`src/rtl/uart_pkg.sv`:
```
// Shared UART definitions: assembler state encoding and the bit-timing helper
// used by uart_tx, uart_rx and uart_rx_assembler.
package uart_pkg;

  typedef enum logic [1:0] {
    S_IDLE    = 2'd0,
    S_COLLECT = 2'd1,
    S_HOLD    = 2'd2
  } rxAsmState_t;

  // Clock cycles per 10-bit UART character (start + 8 data + stop).
  function automatic int byteCycles(input int clkFreq, input int baudRate);
    longint cyc;
    cyc = (longint'(clkFreq) * 64'sd10) / longint'(baudRate);
    return int'(cyc);
  endfunction

endpackage

```
`src/rtl/rx_idle_timer.sv`:
```
// Idle-gap timer: counts enabled cycles since the last clear and flags the
// cycle in which the count sits at TMO_CYC-1 while still enabled.
module rx_idle_timer #(
  parameter int TMO_CYC = 400
) (
  input  logic iClk,
  input  logic iRst,
  input  logic iClear,
  input  logic iEnable,
  output logic oTerm
);

  localparam int TW = $clog2(TMO_CYC + 1);
  localparam logic [TW-1:0] TERM = TW'(TMO_CYC - 1);

  logic [TW-1:0] rCount;

  // Saturates at TERM so a stalled consumer of oTerm can never see a wrap.
  always_ff @(posedge iClk) begin
    if (iRst || iClear) begin
      rCount <= '0;
    end else if (iEnable && (rCount != TERM)) begin
      rCount <= rCount + 1'b1;
    end
  end

  assign oTerm = iEnable && (rCount == TERM);

endmodule

```
`src/rtl/uart_rx_assembler.sv`:
```
// Packs NBYTES received UART bytes (first byte in the MSBs) into one word and
// offers it downstream; a partial frame is dropped after an idle timeout.
module uart_rx_assembler
  import uart_pkg::*;
#(
  parameter int NBYTES        = 32,
  parameter int CLK_FREQ      = 125_000_000,
  parameter int BAUD_RATE     = 115_200,
  parameter int TIMEOUT_BYTES = 4
) (
  input  logic                iClk,
  input  logic                iRst,
  input  logic [7:0]          iRxByte,
  input  logic                iRxDone,
  output logic [NBYTES*8-1:0] oData,
  output logic                oValid,
  input  logic                iReady,
  output logic                oBusy,
  output logic                oTimeout,
  output logic                oOverrun,
  output logic [1:0]          oState
);

  localparam int W        = NBYTES * 8;
  localparam int BYTE_CYC = byteCycles(CLK_FREQ, BAUD_RATE);
  localparam int TMO_CYC  = TIMEOUT_BYTES * BYTE_CYC;
  localparam int CW       = $clog2(NBYTES + 1);
  localparam logic [CW-1:0] LAST_IDX = CW'(NBYTES - 1);
  localparam logic [CW-1:0] ONE      = CW'(1);

  // Handshake: a frame moves on every rising edge where oValid && iReady;
  // oData and oValid stay unchanged until that edge.

  rxAsmState_t   state, nextState;
  logic [W-1:0]  rBuf, nextBuf;
  logic [W-1:0]  rData, nextData;
  logic [CW-1:0] rCnt, nextCnt;
  logic          rTimeout, nextTimeout;
  logic          rOverrun, nextOverrun;

  logic [W-1:0]  shifted;
  logic [W-1:0]  byteZext;
  logic          timerEn;
  logic          timerClear;
  logic          timerTerm;

  assign byteZext = W'(iRxByte);

  generate
    if (NBYTES == 1) begin : gSingle
      assign shifted = byteZext;
    end else begin : gMulti
      assign shifted = {rBuf[W-9:0], iRxByte};
    end
  endgenerate

  assign timerEn    = (state == S_COLLECT) && !iRxDone;
  assign timerClear = !timerEn;

  rx_idle_timer #(
    .TMO_CYC(TMO_CYC)
  ) uTimer (
    .iClk   (iClk),
    .iRst   (iRst),
    .iClear (timerClear),
    .iEnable(timerEn),
    .oTerm  (timerTerm)
  );

  always_ff @(posedge iClk) begin
    if (iRst) begin
      state    <= S_IDLE;
      rBuf     <= '0;
      rData    <= '0;
      rCnt     <= '0;
      rTimeout <= 1'b0;
      rOverrun <= 1'b0;
    end else begin
      state    <= nextState;
      rBuf     <= nextBuf;
      rData    <= nextData;
      rCnt     <= nextCnt;
      rTimeout <= nextTimeout;
      rOverrun <= nextOverrun;
    end
  end

  always_comb begin
    nextState   = state;
    nextBuf     = rBuf;
    nextData    = rData;
    nextCnt     = rCnt;
    nextTimeout = 1'b0;
    nextOverrun = 1'b0;
    case (state)
      S_IDLE: begin
        if (iRxDone) begin
          if (NBYTES == 1) begin
            nextData  = byteZext;
            nextBuf   = '0;
            nextCnt   = '0;
            nextState = S_HOLD;
          end else begin
            nextBuf   = byteZext;
            nextCnt   = ONE;
            nextState = S_COLLECT;
          end
        end
      end
      S_COLLECT: begin
        if (iRxDone) begin
          if (rCnt == LAST_IDX) begin
            nextData  = shifted;
            nextBuf   = '0;
            nextCnt   = '0;
            nextState = S_HOLD;
          end else begin
            nextBuf = shifted;
            nextCnt = rCnt + 1'b1;
          end
        end else if (timerTerm) begin
          nextTimeout = 1'b1;
          nextBuf     = '0;
          nextCnt     = '0;
          nextState   = S_IDLE;
        end
      end
      S_HOLD: begin
        if (iReady) begin
          nextState = S_IDLE;
          // A byte landing on the handshake edge opens the next frame.
          if (iRxDone) begin
            if (NBYTES == 1) begin
              nextData  = byteZext;
              nextState = S_HOLD;
            end else begin
              nextBuf   = byteZext;
              nextCnt   = ONE;
              nextState = S_COLLECT;
            end
          end
        end else if (iRxDone) begin
          nextOverrun = 1'b1;
        end
      end
      default: begin
        nextState = S_IDLE;
        nextBuf   = '0;
        nextCnt   = '0;
      end
    endcase
  end

  assign oData    = rData;
  assign oValid   = (state == S_HOLD);
  assign oBusy    = (state == S_COLLECT);
  assign oTimeout = rTimeout;
  assign oOverrun = rOverrun;
  assign oState   = state;

endmodule

```
`config.mk`:
```
export PLATFORM = asap7
export DESIGN_NAME = uart_rx_assembler
export DESIGN_NICKNAME = d
export VERILOG_FILES = /design/src/rtl/uart_pkg.sv /design/src/rtl/rx_idle_timer.sv /design/src/rtl/uart_rx_assembler.sv
export SDC_FILE = /design/constraint.sdc
export NUM_CORES = 1
export LEC_CHECK = 0
export BUFFER_PORTS_ARGS = -buffer_cell BUFx2_ASAP7_75t_R
export CAP_MARGIN = 20
export CORE_ASPECT_RATIO = 2
export CORE_MARGIN = 1.2
export CORE_UTILIZATION = 40
export CORNER = BC
export DETAILED_ROUTE_END_ITERATION = 6
export GPL_TIMING_DRIVEN = 0
export PLACE_DENSITY = 0.57
export SYNTH_ARGS = -nofsm -noshare
export SYNTH_HDL_FRONTEND = slang
export SYNTH_HIERARCHICAL = 1
export SYNTH_MINIMUM_KEEP_SIZE = 0
export SYNTH_SLANG_ARGS = --single-unit
```
`constraint.sdc`:
```
# times in ps, capacitances in fF
create_clock -name iClk -period 840 [get_ports iClk]
set_clock_uncertainty 15 [all_clocks]
set_input_delay 84 -clock iClk [delete_from_list [all_inputs] [get_ports iClk]]
set_output_delay 84 -clock iClk [all_outputs]
set_load 2 [all_outputs]
```
== Word-level counts from Yosys, hierarchy flattened ==
Cells that the tools add are included.
Word-level totals
  bits of input ports: 12
  word-level logic and storage cells: 53
  bits in registers: 538
  output and inout bits: 262
Cells by class
  equal/unequal tests: 9
  bitwise operators: 2
  reduce and logical (&&, ||, !) cells: 12
  multiplexer cells: 21
  $add $sub $neg: 2
Operators with widths (number)
  256-bit two-way mux: 5
  256-bit case mux with 3 select lines: 1
  6-bit two-way mux: 5
  6-bit case mux with 3 select lines: 1
  16-bit by 1-bit adder with 16-bit output (second input constant): 1
  16-bit == test (second input constant): 1
  16-bit != test (second input constant): 1
  2-bit two-way mux: 5
  6-bit by 1-bit adder with 6-bit output (second input constant): 1
  6-bit by 5-bit == test with 1-bit output (second input constant): 1
  3-bit by 2-bit != test with 1-bit output (second input constant): 2
  2-bit case mux with 3 select lines: 1
  3-bit OR reduction: 2
  4-bit AND reduction: 1
  1-bit logical AND: 3
  1-bit two-way mux: 3
  3-bit AND reduction: 1
  2-bit by 1-bit == test with 1-bit output (second input constant): 1
  2-bit == test (second input constant): 1
  1-bit zero test: 2
  2-bit zero test: 1
  2-bit by 1-bit != test with 1-bit output (second input constant): 1
  2-bit != test (second input constant): 1
  1-bit inverter: 2
  other kinds (2): 2

== Longest topological paths before layout ==
Gate-level depths: netlist of the first run.
  word-level depth: 6
  mapped depth: 13
  depth with buffers taken out: 10

== Modules after synthesis ==
The synthesis of the first run kept the hierarchy.
By module, submodules not included
  uart_rx_assembler: times used 1, cells each 2285, sequential area each 149.882 um^2, area an instance 303.599 um^2
  rx_idle_timer: times used 1, cells each 82, sequential area each 4.666 um^2, area an instance 11.110 um^2

== Worst setup path before layout of the first run ==
No wires, ideal clock.
  kind: input-to-reg
  start: input iRxDone
  end: register rBuf[228]
  slack: 496.8 ps
  arrival time: 322.2 ps
  cell stages on the path: 13
  buffers on the path: 3
  required time: 819.0 ps
  library setup time: 6.0 ps
  path through: INVx1 -> AND3x1 -> INVx1 -> OR2x2 -> OR3x1 -> INVx1 -> INVx1 -> AO32x1 -> BUFx2 -> BUFx2 -> BUFx2 -> AO32x1 -> AND2x4
On the way
  longest elaborated chain between the ends: 5
  elaborated cells between the ends (all ways): 9
  those cells by class: eq/ne (1); mux (4); reduce/logical (4)
Ends and longest elaborated chain
  start: declaration: RTL line uart_rx_assembler.sv:14  | input logic iRxDone,
  1-bit zero test: RTL line uart_rx_assembler.sv:57  | assign timerEn = (state == S_COLLECT) && !iRxDone;
  1-bit logical AND: RTL line uart_rx_assembler.sv:57
  via timerEn: RTL line uart_rx_assembler.sv:43  | logic timerEn;
  1-bit logical AND: RTL line rx_idle_timer.sv:27  | assign oTerm = iEnable && (rCount == TERM);
  via timerTerm: RTL line uart_rx_assembler.sv:45  | logic timerTerm;
  3-bit by 2-bit != test with 1-bit output (no line)
  2-bit AND reduction (no line)
  end signal: assignment: RTL line uart_rx_assembler.sv:80  | rBuf <= nextBuf;
  end: declaration: RTL line uart_rx_assembler.sv:35  | logic [W-1:0] rBuf, nextBuf;
The timed path passes the listed nets, and every way through them passes these cells. The select of a mux whose other input is x is not followed.
A chain may end at the register's enable or synchronous reset.

== Final worst setup path of the first run ==
  start: register state[0], in the netlist oState[0]
  end: register rBuf[202]
On the way
  longest elaborated chain between the ends: 5
  elaborated cells between the ends (all ways): 9
  those cells by class: eq/ne (4); mux (1); reduce/logical (4)
Ends and longest elaborated chain
  start: declaration: RTL line uart_rx_assembler.sv:34  | rxAsmState_t state, nextState;
  start signal: assignment: RTL line uart_rx_assembler.sv:79  | state <= nextState;
  2-bit by 1-bit == test with 1-bit output: RTL line uart_rx_assembler.sv:57
  1-bit logical AND: RTL line uart_rx_assembler.sv:57
  via timerEn: RTL line uart_rx_assembler.sv:43
  1-bit logical AND: RTL line rx_idle_timer.sv:27
  via timerTerm: RTL line uart_rx_assembler.sv:45
  3-bit by 2-bit != test with 1-bit output (no line)
  2-bit AND reduction (no line)
The timed path passes the listed nets, and every way through them passes these cells.

==> results.json, run 1 <==
{
  "status": "complete, no violations",
  "cpPeakStageDelay_ps": 54,
  "core-area_um2": 779.1,
  "place_hpwl_um": 5965,
  "cts_hold_buf": 0,
  "end_kind": "flip-flop",
  "synth.distinct_cells": 30,
  "cts_setup_buffers": 0,
  "p_sw_uw": 396.7,
  "clock_latency_ps": 77,
  "seq_power_share_pct": 56.2,
  "ys.flop_type": "DFFHQNx1",
  "synth_seq_cells": 530,
  "crit_fanout": 10,
  "setup_viol": 0,
  "port_buffers": 273,
  "vias": 21792,
  "syn_inst": 2367,
  "crit_path_top_delay_cell": "DFFHQNx1",
  "hp-start": "iRst",
  "setup_tns_ps": 0,
  "dp.cells": 2932,
  "grt_use_total_pct": 9.584,
  "grt_pass1_wl_um": 11540,
  "synth.most_common_cell": "DFFHQNx1",
  "yosys-top-cells-count": "DFFHQNx1, INVx1, OA211x2",
  "drv_slew": 0,
  "p_comb_share_pct": 4.1,
  "num_rows": 146,
  "drtPass1Iterations": 4,
  "cp-startpoint": "oState[0]",
  "grt_pass1_vias": 20077,
  "cts_resized": 0,
  "nets": 2679,
  "seq_area_frac_synth_pct": 49.11,
  "tightest_slew_ps": 54.95,
  "pwr-share-clk_pct": 39.8,
  "fmax_mhz": 2695,
  "place_congestion": 0.5647,
  "power_mw": 1.694,
  "crit_type": "flip-flop to flip-flop",
  "cp.required_ps": 890,
  "n_antenna_cell": 0,
  "final_antenna_net_count": 0,
  "place_area_um2": 343.1,
  "rsz0062_at_grt": "no",
  "final_hold_viol_count": 0,
  "finalCriticalPeriod_ps": 371.0,
  "cts_tree": "done",
  "fp.dieH_um": 42.07,
  "drv_cap": 0,
  "wl_per_cell_um": 2.606,
  "syn_nets": 2379,
  "syn2layout_area_growth_pct": 12.52,
  "drc_errors": 0,
  "internal_power_mw": 1.297,
  "syn_area_per_cell_um2": 0.1330,
  "async_reset_ff_share_pct": 0,
  "postRouteWirelength_um": 7759,
  "synth_area_um2": 314.7,
  "cts_root_buffer": "BUFx8",
  "gr-total-overflow": 0,
  "viasPerCell": 7.320,
  "fin_crit_sh_pct": 44.17,
  "die_x_um": 22.23,
  "htree_levels": 1,
  "hold-worst-slack_ps": 4.404,
  "initial_core_util_pct": 40.39,
  "synth_top_area_share_pct": 49.11,
  "cts_buffer_depth": 3,
  "synthTopCellsByArea": "DFFHQNx1, OA211x2, AO32x1",
  "drive_above_1_share_pct": 39.85,
  "io_pins": 274,
  "fin_ws_ps": 469.0,
  "p_per_area_nw_per_um2": 4785,
  "final_area_um2": 354.1,
  "start_kind": "flip-flop",
  "dieArea_um2": 935.3,
  "drt_iter0_markers": 599,
  "cp_cell_sequence": "INVx3 > AND3x1 > INVx1 > OR2x2 > OR3x1 > INVx1 > INVx1 > AO32x1 > BUFx2 > BUFx2 > BUFx2 > AO32x1 > AND2x2",
  "pre_cts_slack_ps": 431.6,
  "cp_data_arrival_time_ps": 421,
  "yosysTopAreaCell": "DFFHQNx1",
  "timing.rr.start": "oState[0]",
  "leakage_nw": 258.6,
  "worstHoldPathType": "input pin to flip-flop",
  "p_sw_share_pct": 23.41,
  "relSlewSlack_pct": 82.83,
  "cts_buffers": 25,
  "grt_max_degree": 30,
  "utilization_pct": 45.45,
  "clock_sinks": 530,
  "clkTransAtPathRegs_ps": 21,
  "max-vdd-ir-drop_v": 0.002044,
  "final_cells": 2977,
  "ys_warn_count": 33
}
-- routing by layer --
layer	global-route usage, %	vias to the layer above	routed length [um]
M1	-	8566	-
M2	19.48	11894	2755
M3	22.48	1178	4242
M4	2.325	152	602
M5	1.585	2	158
M6	0	0	0
M7	0	-	0
-- placed cells by master (no fill, tap or decap), drive strengths merged --
cell type | synthesis | final
NOR2 | 2 | 2
OR4 | 9 | 9
OA21 | 2 | 2
CKINVDC | 0 | 2
DFFHQN | 530 | 530
AND4 | 1 | 1
INV | 524 | 531
OR3 | 11 | 11
AOI21 | 2 | 2
OR5 | 3 | 3
AO32 | 250 | 250
OR2 | 4 | 4
XOR2 | 4 | 4
XNOR2 | 4 | 4
AND3 | 10 | 10
BUF | 223 | 532
NOR3 | 1 | 1
NAND2 | 5 | 5
AND2 | 251 | 251
OAI21 | 10 | 10
AO21 | 259 | 259
OA211 | 262 | 262
-- final timing paths --
kind                                   to  slack [ps]  cells after the start
worst min-delay path            oState[1]           4                      2
worst max register to register  rBuf[202]         469                     13
worst max-delay path            rBuf[202]         469                     13
worst min register to register    rCnt[5]          30                      2
-- critical path: cells and delay by family, from the launching register on --
family / cells / cell delay, ps
AOI/OAI and AO/OA: 2 / 47
and+or+nand+nor: 4 / 88
DFF: 1 / 54
buffers and inverters: 7 / 145
-- cell type report --
class	count	area [um^2]
clock inverters	9	1.458
well taps	292	8.515
plain buffers	223	18.47
inverters	524	22.95
clock buffers	36	9.521
repair buffers	273	19.90
multi-input cells	1090	118.7
fillers	3917	425.0
flip-flops and latches	530	154.5
-- power by group through the flow --
stage | logic (mW) | clock network (mW) | registers, mW
global route | 0.0724 | 0.703 | 0.950
global placement | 0.0682 | 0 | 0.987
finish | 0.0688 | 0.674 | 0.951
CTS | 0.0691 | 0.681 | 0.953
detailed placement | 0.0690 | 0 | 0.987
floorplan | 0.0540 | 0 | 0.987
-- state kept, by name, summed over array words and instances, names as in the netlist --
name / cells
uTimer/rCount: 16
oState: 2
oTimeout: 1
oData: 256
oOverrun: 1
rCnt: 6
rBuf: 248
-- kinds of logic after synthesis --
| family | after synthesis | synth area share (%) |
|---|---|---|
| compound gates | 785 | 26.69 |
| buf+inv | 747 | 13.16 |
| flops | 530 | 49.11 |
| simple gates | 297 | 10.63 |
| xor+xnor | 8 | 0.4123 |
(Power assumes the default switching activity.)
==> run 2, diff against run 1 <==
--- a/config.mk
+++ b/config.mk
@@ -13,7 +13,7 @@
 export CORNER = BC
 export DETAILED_ROUTE_END_ITERATION = 6
 export GPL_TIMING_DRIVEN = 0
-export PLACE_DENSITY = 0.57
+export PLACE_DENSITY = 0.59
 export SYNTH_ARGS = -nofsm -noshare
 export SYNTH_HDL_FRONTEND = slang
 export SYNTH_HIERARCHICAL = 1
==> constraint.sdc (replaced) <==
# times in ps, capacitances in fF
create_clock -name iClk -period 340 [get_ports iClk]
set_clock_uncertainty 15 [all_clocks]
set_input_delay 34 -clock iClk [delete_from_list [all_inputs] [get_ports iClk]]
set_output_delay 34 -clock iClk [all_outputs]
set_load 2 [all_outputs]
==> results.json, run 2 (same netlist as run 1, synthesis figures left out) <==
{
  "clock_latency_ps": 78,
  "crit_fanout": 10,
  "fillers": 3941,
  "cp-startpoint": "uTimer/rCount[6]",
  "vias": 22040,
  "p_sw_share_pct": 22.52,
  "htree_levels": 1,
  "m3_length_um": 4201,
  "final_hold_viol_count": 0,
  "grt_max_degree": 29,
  "gr-total-overflow": 0,
  "place_hpwl_um": 5966,
  "grt_pass1_wl_um": 11570,
  "grt_use_total_pct": 9.577,
  "finalCriticalPeriod_ps": 329.2,
  "die_x_um": 22.23,
  "clock_sinks": 530,
  "cp.required_ps": 393,
  "viasPerCell": 7.260,
  "drtPass1Iterations": 6,
  "status": "complete, no violations",
  "place_area_um2": 343.1,
  "cpPeakStageDelay_ps": 47,
  "p_per_area_nw_per_um2": 11840,
  "whs_path_depth": 6,
  "cp_cell_sequence": "INVx1 > OR4x1 > OR5x1 > OR3x1 > INVx1 > INVx1 > AO32x1 > BUFx3 > BUFx4f > BUFx2 > AO32x1 > AND2x4",
  "dp.cells": 2932,
  "end_kind": "flip-flop",
  "crit_type": "flip-flop to flip-flop",
  "ff2ff_path_depth": 12,
  "rsz0062_at_grt": "no",
  "cts_buffer_depth": 3,
  "timing.rr.end": "rBuf[161]",
  "fin_ws_ps": 10.82,
  "drv_slew": 0,
  "whs_endpoint": "oState[1]",
  "start_kind": "flip-flop",
  "hp-start": "iRst",
  "internal_power_mw": 3.297,
  "clkTransAtPathRegs_ps": 18,
  "final_antenna_net_count": 0,
  "fin_crit_sh_pct": 96.82,
  "core-area_um2": 779.1,
  "postRouteWirelength_um": 7739,
  "wl_m2_um": 2778,
  "relSlewSlack_pct": 81.93,
  "dieArea_um2": 935.3,
  "final_cell_mix": "DFFHQNx1, INVx1, BUFx2, OA211x2, AO21x1",
  "fp.dieH_um": 42.07,
  "cts_root_buffer": "BUFx8",
  "mostFrequentLayoutCell": "DFFHQNx1",
  "grt_pass1_vias": 20180,
  "pre_cts_slack_ps": -21.15,
  "worstHoldPathType": "input pin to flip-flop",
  "cts_tree": "done",
  "crit_path_top_delay_cell": "DFFHQNx1",
  "num_rows": 146,
  "final_area_um2": 359.3,
  "timing.rr.start": "uTimer/rCount[6]",
  "drt_iter0_markers": 663,
  "wl_per_cell_um": 2.549,
  "setup_tns_ps": 0,
  "utilization_pct": 46.12,
  "wl_m4_um": 595,
  "p_comb_share_pct": 4.4,
  "largest_reg_flops": 256,
  "nets": 2739,
  "cp_data_arrival_time_ps": 382,
  "syn2layout_area_growth_pct": 14.17,
  "p_sw_uw": 958.2,
  "n_antenna_cell": 0,
  "seq_power_share_pct": 55.3,
  "place_congestion": 0.5639,
  "final_cells": 3036,
  "io_pins": 274,
  "cp_common_cell": "INVx1",
  "fmax_mhz": 3038,
  "drc_errors": 0,
  "leakage_nw": 263.1,
  "port_buffers": 273,
  "setup_viol": 0,
  "max-vdd-ir-drop_v": 0.006763,
  "hold-worst-slack_ps": 4.999,
  "rrSetupSlack_ps": 11,
  "tightest_slew_ps": 57.82,
  "initial_core_util_pct": 40.39,
  "pwr-share-clk_pct": 40.4,
  "cts_buffers": 25,
  "power_mw": 4.255,
  "drv_cap": 0,
  "drive_above_1_share_pct": 41.29
}
## run 2: cell types whose count changed in the layout (fill, tap and decap cells not counted), moves of 2 or more
cell	delta
BUFx4f	+2
BUFx2	+46
DFFHQNx1	-3
INVx6	-3
BUFx3	+10
BUFx24	+2
INVx3	+2
DFFHQNx2	+3
## run 2: routing by layer
metal | up-vias | track usage, %
M1 | 8685 | -
M2 | 12036 | 19.60
M3 | 1166 | 22.48
M4 | 147 | 2.150
M5 | 6 | 1.594
M6 | 0 | 0
M7 | - | 0
## run 2: power groups by stage
stage	sequential, mW	clock (mW)	combinational (mW)
after global routing	2.35	1.79	0.195
after detailed placement	2.44	0	0.170
after CTS	2.36	1.73	0.186
after global placement	2.44	0	0.168
after floorplan	2.44	0	0.133
final	2.35	1.72	0.186
## run 2: worst max-delay path: cells and delay by family, from the launching register on
family	cells	cell delay, ps
buf+inv	6	98
simple gates	4	101
compound gates	2	52
flops	1	47
## run 2: area by class of cell
| type | instances | area [um^2] | area share, % |
|---|---|---|---|
| repair buffers | 333 | 24.41 | 6.793 |
| multi-input cells | 1090 | 118.7 | 33.05 |
| flip-flops and latches | 530 | 154.6 | 43.02 |
| clock inverters | 7 | 1.035 | 0.2881 |
| plain buffers | 223 | 18.57 | 5.170 |
| inverters | 524 | 22.96 | 6.391 |
| clock buffers | 37 | 10.48 | 2.918 |
| well taps | 292 | 8.515 | 2.370 |
## run 2: worst max path at each step
stage	endpoint	slack [ps]	cells after the start
2_1_floorplan	rBuf[228]	24	13
3_3_place_gp	rBuf[164]	-19	13
3_5_place_dp	rBuf[161]	-21	13
4_1_cts	rBuf[161]	6	12
5_1_grt	rBuf[161]	4	12
6_report	rBuf[161]	11	12
## run 2: what timing repair did
action                                  CTS  global route
hold buffers                             51             0
endpoints found under the hold margin    26             0
resized for setup                         9             0
pin swaps                                 0             1
setup buffers                             2             7
endpoints found under the setup margin  180           122
==> run 3, diff against run 2 <==
--- a/config.mk
+++ b/config.mk
@@ -9,11 +9,12 @@
 export CAP_MARGIN = 20
 export CORE_ASPECT_RATIO = 2
 export CORE_MARGIN = 1.2
-export CORE_UTILIZATION = 40
+export CORE_UTILIZATION = 50
 export CORNER = BC
 export DETAILED_ROUTE_END_ITERATION = 6
 export GPL_TIMING_DRIVEN = 0
-export PLACE_DENSITY = 0.59
+export MAX_ROUTING_LAYER = M5
+export PLACE_DENSITY = 0.71
 export SYNTH_ARGS = -nofsm -noshare
 export SYNTH_HDL_FRONTEND = slang
 export SYNTH_HIERARCHICAL = 1
==> results.json, run 3 (same netlist as run 1, synthesis figures left out) <==
{
  "status": "complete, no violations",
  "ff2ff_path_depth": 11,
  "cp.required_ps": 390,
  "p_sw_uw": 920.9,
  "drive_above_1_share_pct": 41.31,
  "fin_ws_ps": 6.422,
  "finalCriticalPeriod_ps": 333.6,
  "fp.dieH_um": 37.88,
  "p_per_area_nw_per_um2": 11470,
  "htree_levels": 1,
  "cp-startpoint": "uTimer/rCount[7]",
  "timing.rr.start": "uTimer/rCount[7]",
  "fmax_mhz": 2998,
  "fillers": 3162,
  "largest_reg_flops": 256,
  "grt_max_degree": 31,
  "syn2layout_area_growth_pct": 13.39,
  "viasPerCell": 7.448,
  "clock_latency_ps": 77,
  "drtPass1Iterations": 5,
  "seq_power_share_pct": 57.3,
  "clock_sinks": 530,
  "fin_crit_sh_pct": 98.11,
  "leakage_nw": 262.1,
  "grt_pass1_wl_um": 11130,
  "worstHoldPathType": "input pin to flip-flop",
  "final_antenna_net_count": 0,
  "postRouteWirelength_um": 7349,
  "drv_cap": 0,
  "clkTransAtPathRegs_ps": 24,
  "mostFrequentLayoutCell": "DFFHQNx1",
  "setup_viol": 0,
  "pre_cts_slack_ps": -17.62,
  "power_mw": 4.095,
  "io_pins": 274,
  "num_rows": 130,
  "final_area_um2": 356.9,
  "p_sw_share_pct": 22.49,
  "die_x_um": 20.14,
  "relSlewSlack_pct": 84.08,
  "vias": 22365,
  "multi_input_area_um2": 118.7,
  "final_cell_mix": "DFFHQNx1, INVx1, BUFx2, OA211x2, AO21x1",
  "cts_tree": "done",
  "nets": 2740,
  "rsz0062_at_grt": "no",
  "place_area_um2": 342.2,
  "grt_pass1_vias": 20783,
  "port_buffers": 273,
  "wl_per_cell_um": 2.447,
  "final_hold_viol_count": 0,
  "drv_slew": 0,
  "n_antenna_cell": 0,
  "end_kind": "flip-flop",
  "crit_type": "flip-flop to flip-flop",
  "cts_buffers": 23,
  "p_comb_share_pct": 4.6,
  "drt_iter0_markers": 755,
  "grt_use_total_pct": 14.57,
  "core-area_um2": 619.8,
  "tightest_slew_ps": 50.93,
  "start_kind": "flip-flop",
  "setup_tns_ps": 0,
  "gr-total-overflow": 0,
  "internal_power_mw": 3.174,
  "rrSetupSlack_ps": 6,
  "hp-start": "iReady",
  "crit_fanout": 10,
  "cts_root_buffer": "BUFx8",
  "place_congestion": 0.6155,
  "initial_core_util_pct": 50.78,
  "dieArea_um2": 762.9,
  "max-vdd-ir-drop_v": 0.007690,
  "place_hpwl_um": 5620,
  "register_area_um2": 154.6,
  "pwr-share-clk_pct": 38.1,
  "whs_path_depth": 6,
  "cts_buffer_depth": 3,
  "drc_errors": 0,
  "cp_data_arrival_time_ps": 384
}
==> run 3: per-layer routing <==
layer,wire (um),track usage [%],vias to the layer above
M7,0,-,-
M6,0,-,0
M5,255,2.763,0
M4,571,2.165,182
M3,4087,26.68,1256
M2,2434,22.00,12241
M1,-,-,8686
==> run 3: area by class of cell <==
type,instances,area share [%]
plain buffers,223,5.242
clock inverters,3,0.08580
inverters,524,6.435
well taps,260,2.125
clock buffers,37,2.607
flip-flops and latches,530,43.32
multi-input cells,1090,33.27
repair buffers,336,6.909
==> run 3: what timing repair did <==
action | 4_1_cts | 5_1_grt
pin swaps | 1 | 1
endpoints found under the setup margin | 180 | 179
gates resized for setup | 12 | 6
endpoints found under the hold margin | 27 | 0
hold buffers | 52 | 0
setup buffers | 3 | 8
==> run 3: power groups by stage <==
stage                     clock, mW  sequential [mW]  combinational (mW)
after global placement            0             2.44               0.164
after floorplan                   0             2.44               0.133
after CTS                      1.56             2.35               0.183
final                          1.56             2.35               0.187
after detailed placement          0             2.44               0.167
after global routing           1.62             2.35               0.194
==> run 3: worst max-delay path: stages (launching register included) <==
cell and delay [ps]:
DFFHQNx1 50, OR5x1 34, OR5x1 35, OR3x1 22
INVx1 11, INVx1 7, AO32x1 23, BUFx2 23
BUFx4f 22, BUFx4f 23, AO32x1 26, AND2x4 15
==> run 3: worst paths after layout <==
| path | to |
|---|---|
| hold reg to reg | rCnt[5] |
| hold / removal | oState[1] |
| setup reg to reg | rBuf[139] |
| setup / recovery | rBuf[139] |
==> run 3: stage by stage <==
stage / hold slack, ps / util (%) / std cells
after floorplan: 13.73 / - / 2367
after global placement: 28.21 / 55.21 / 2900
after detailed placement: 28.70 / 55.21 / 2900
after CTS: 0.4631 / 57.44 / 2995
after global routing: 4.242 / 57.58 / 3003
final: 7.428 / 57.58 / 3003
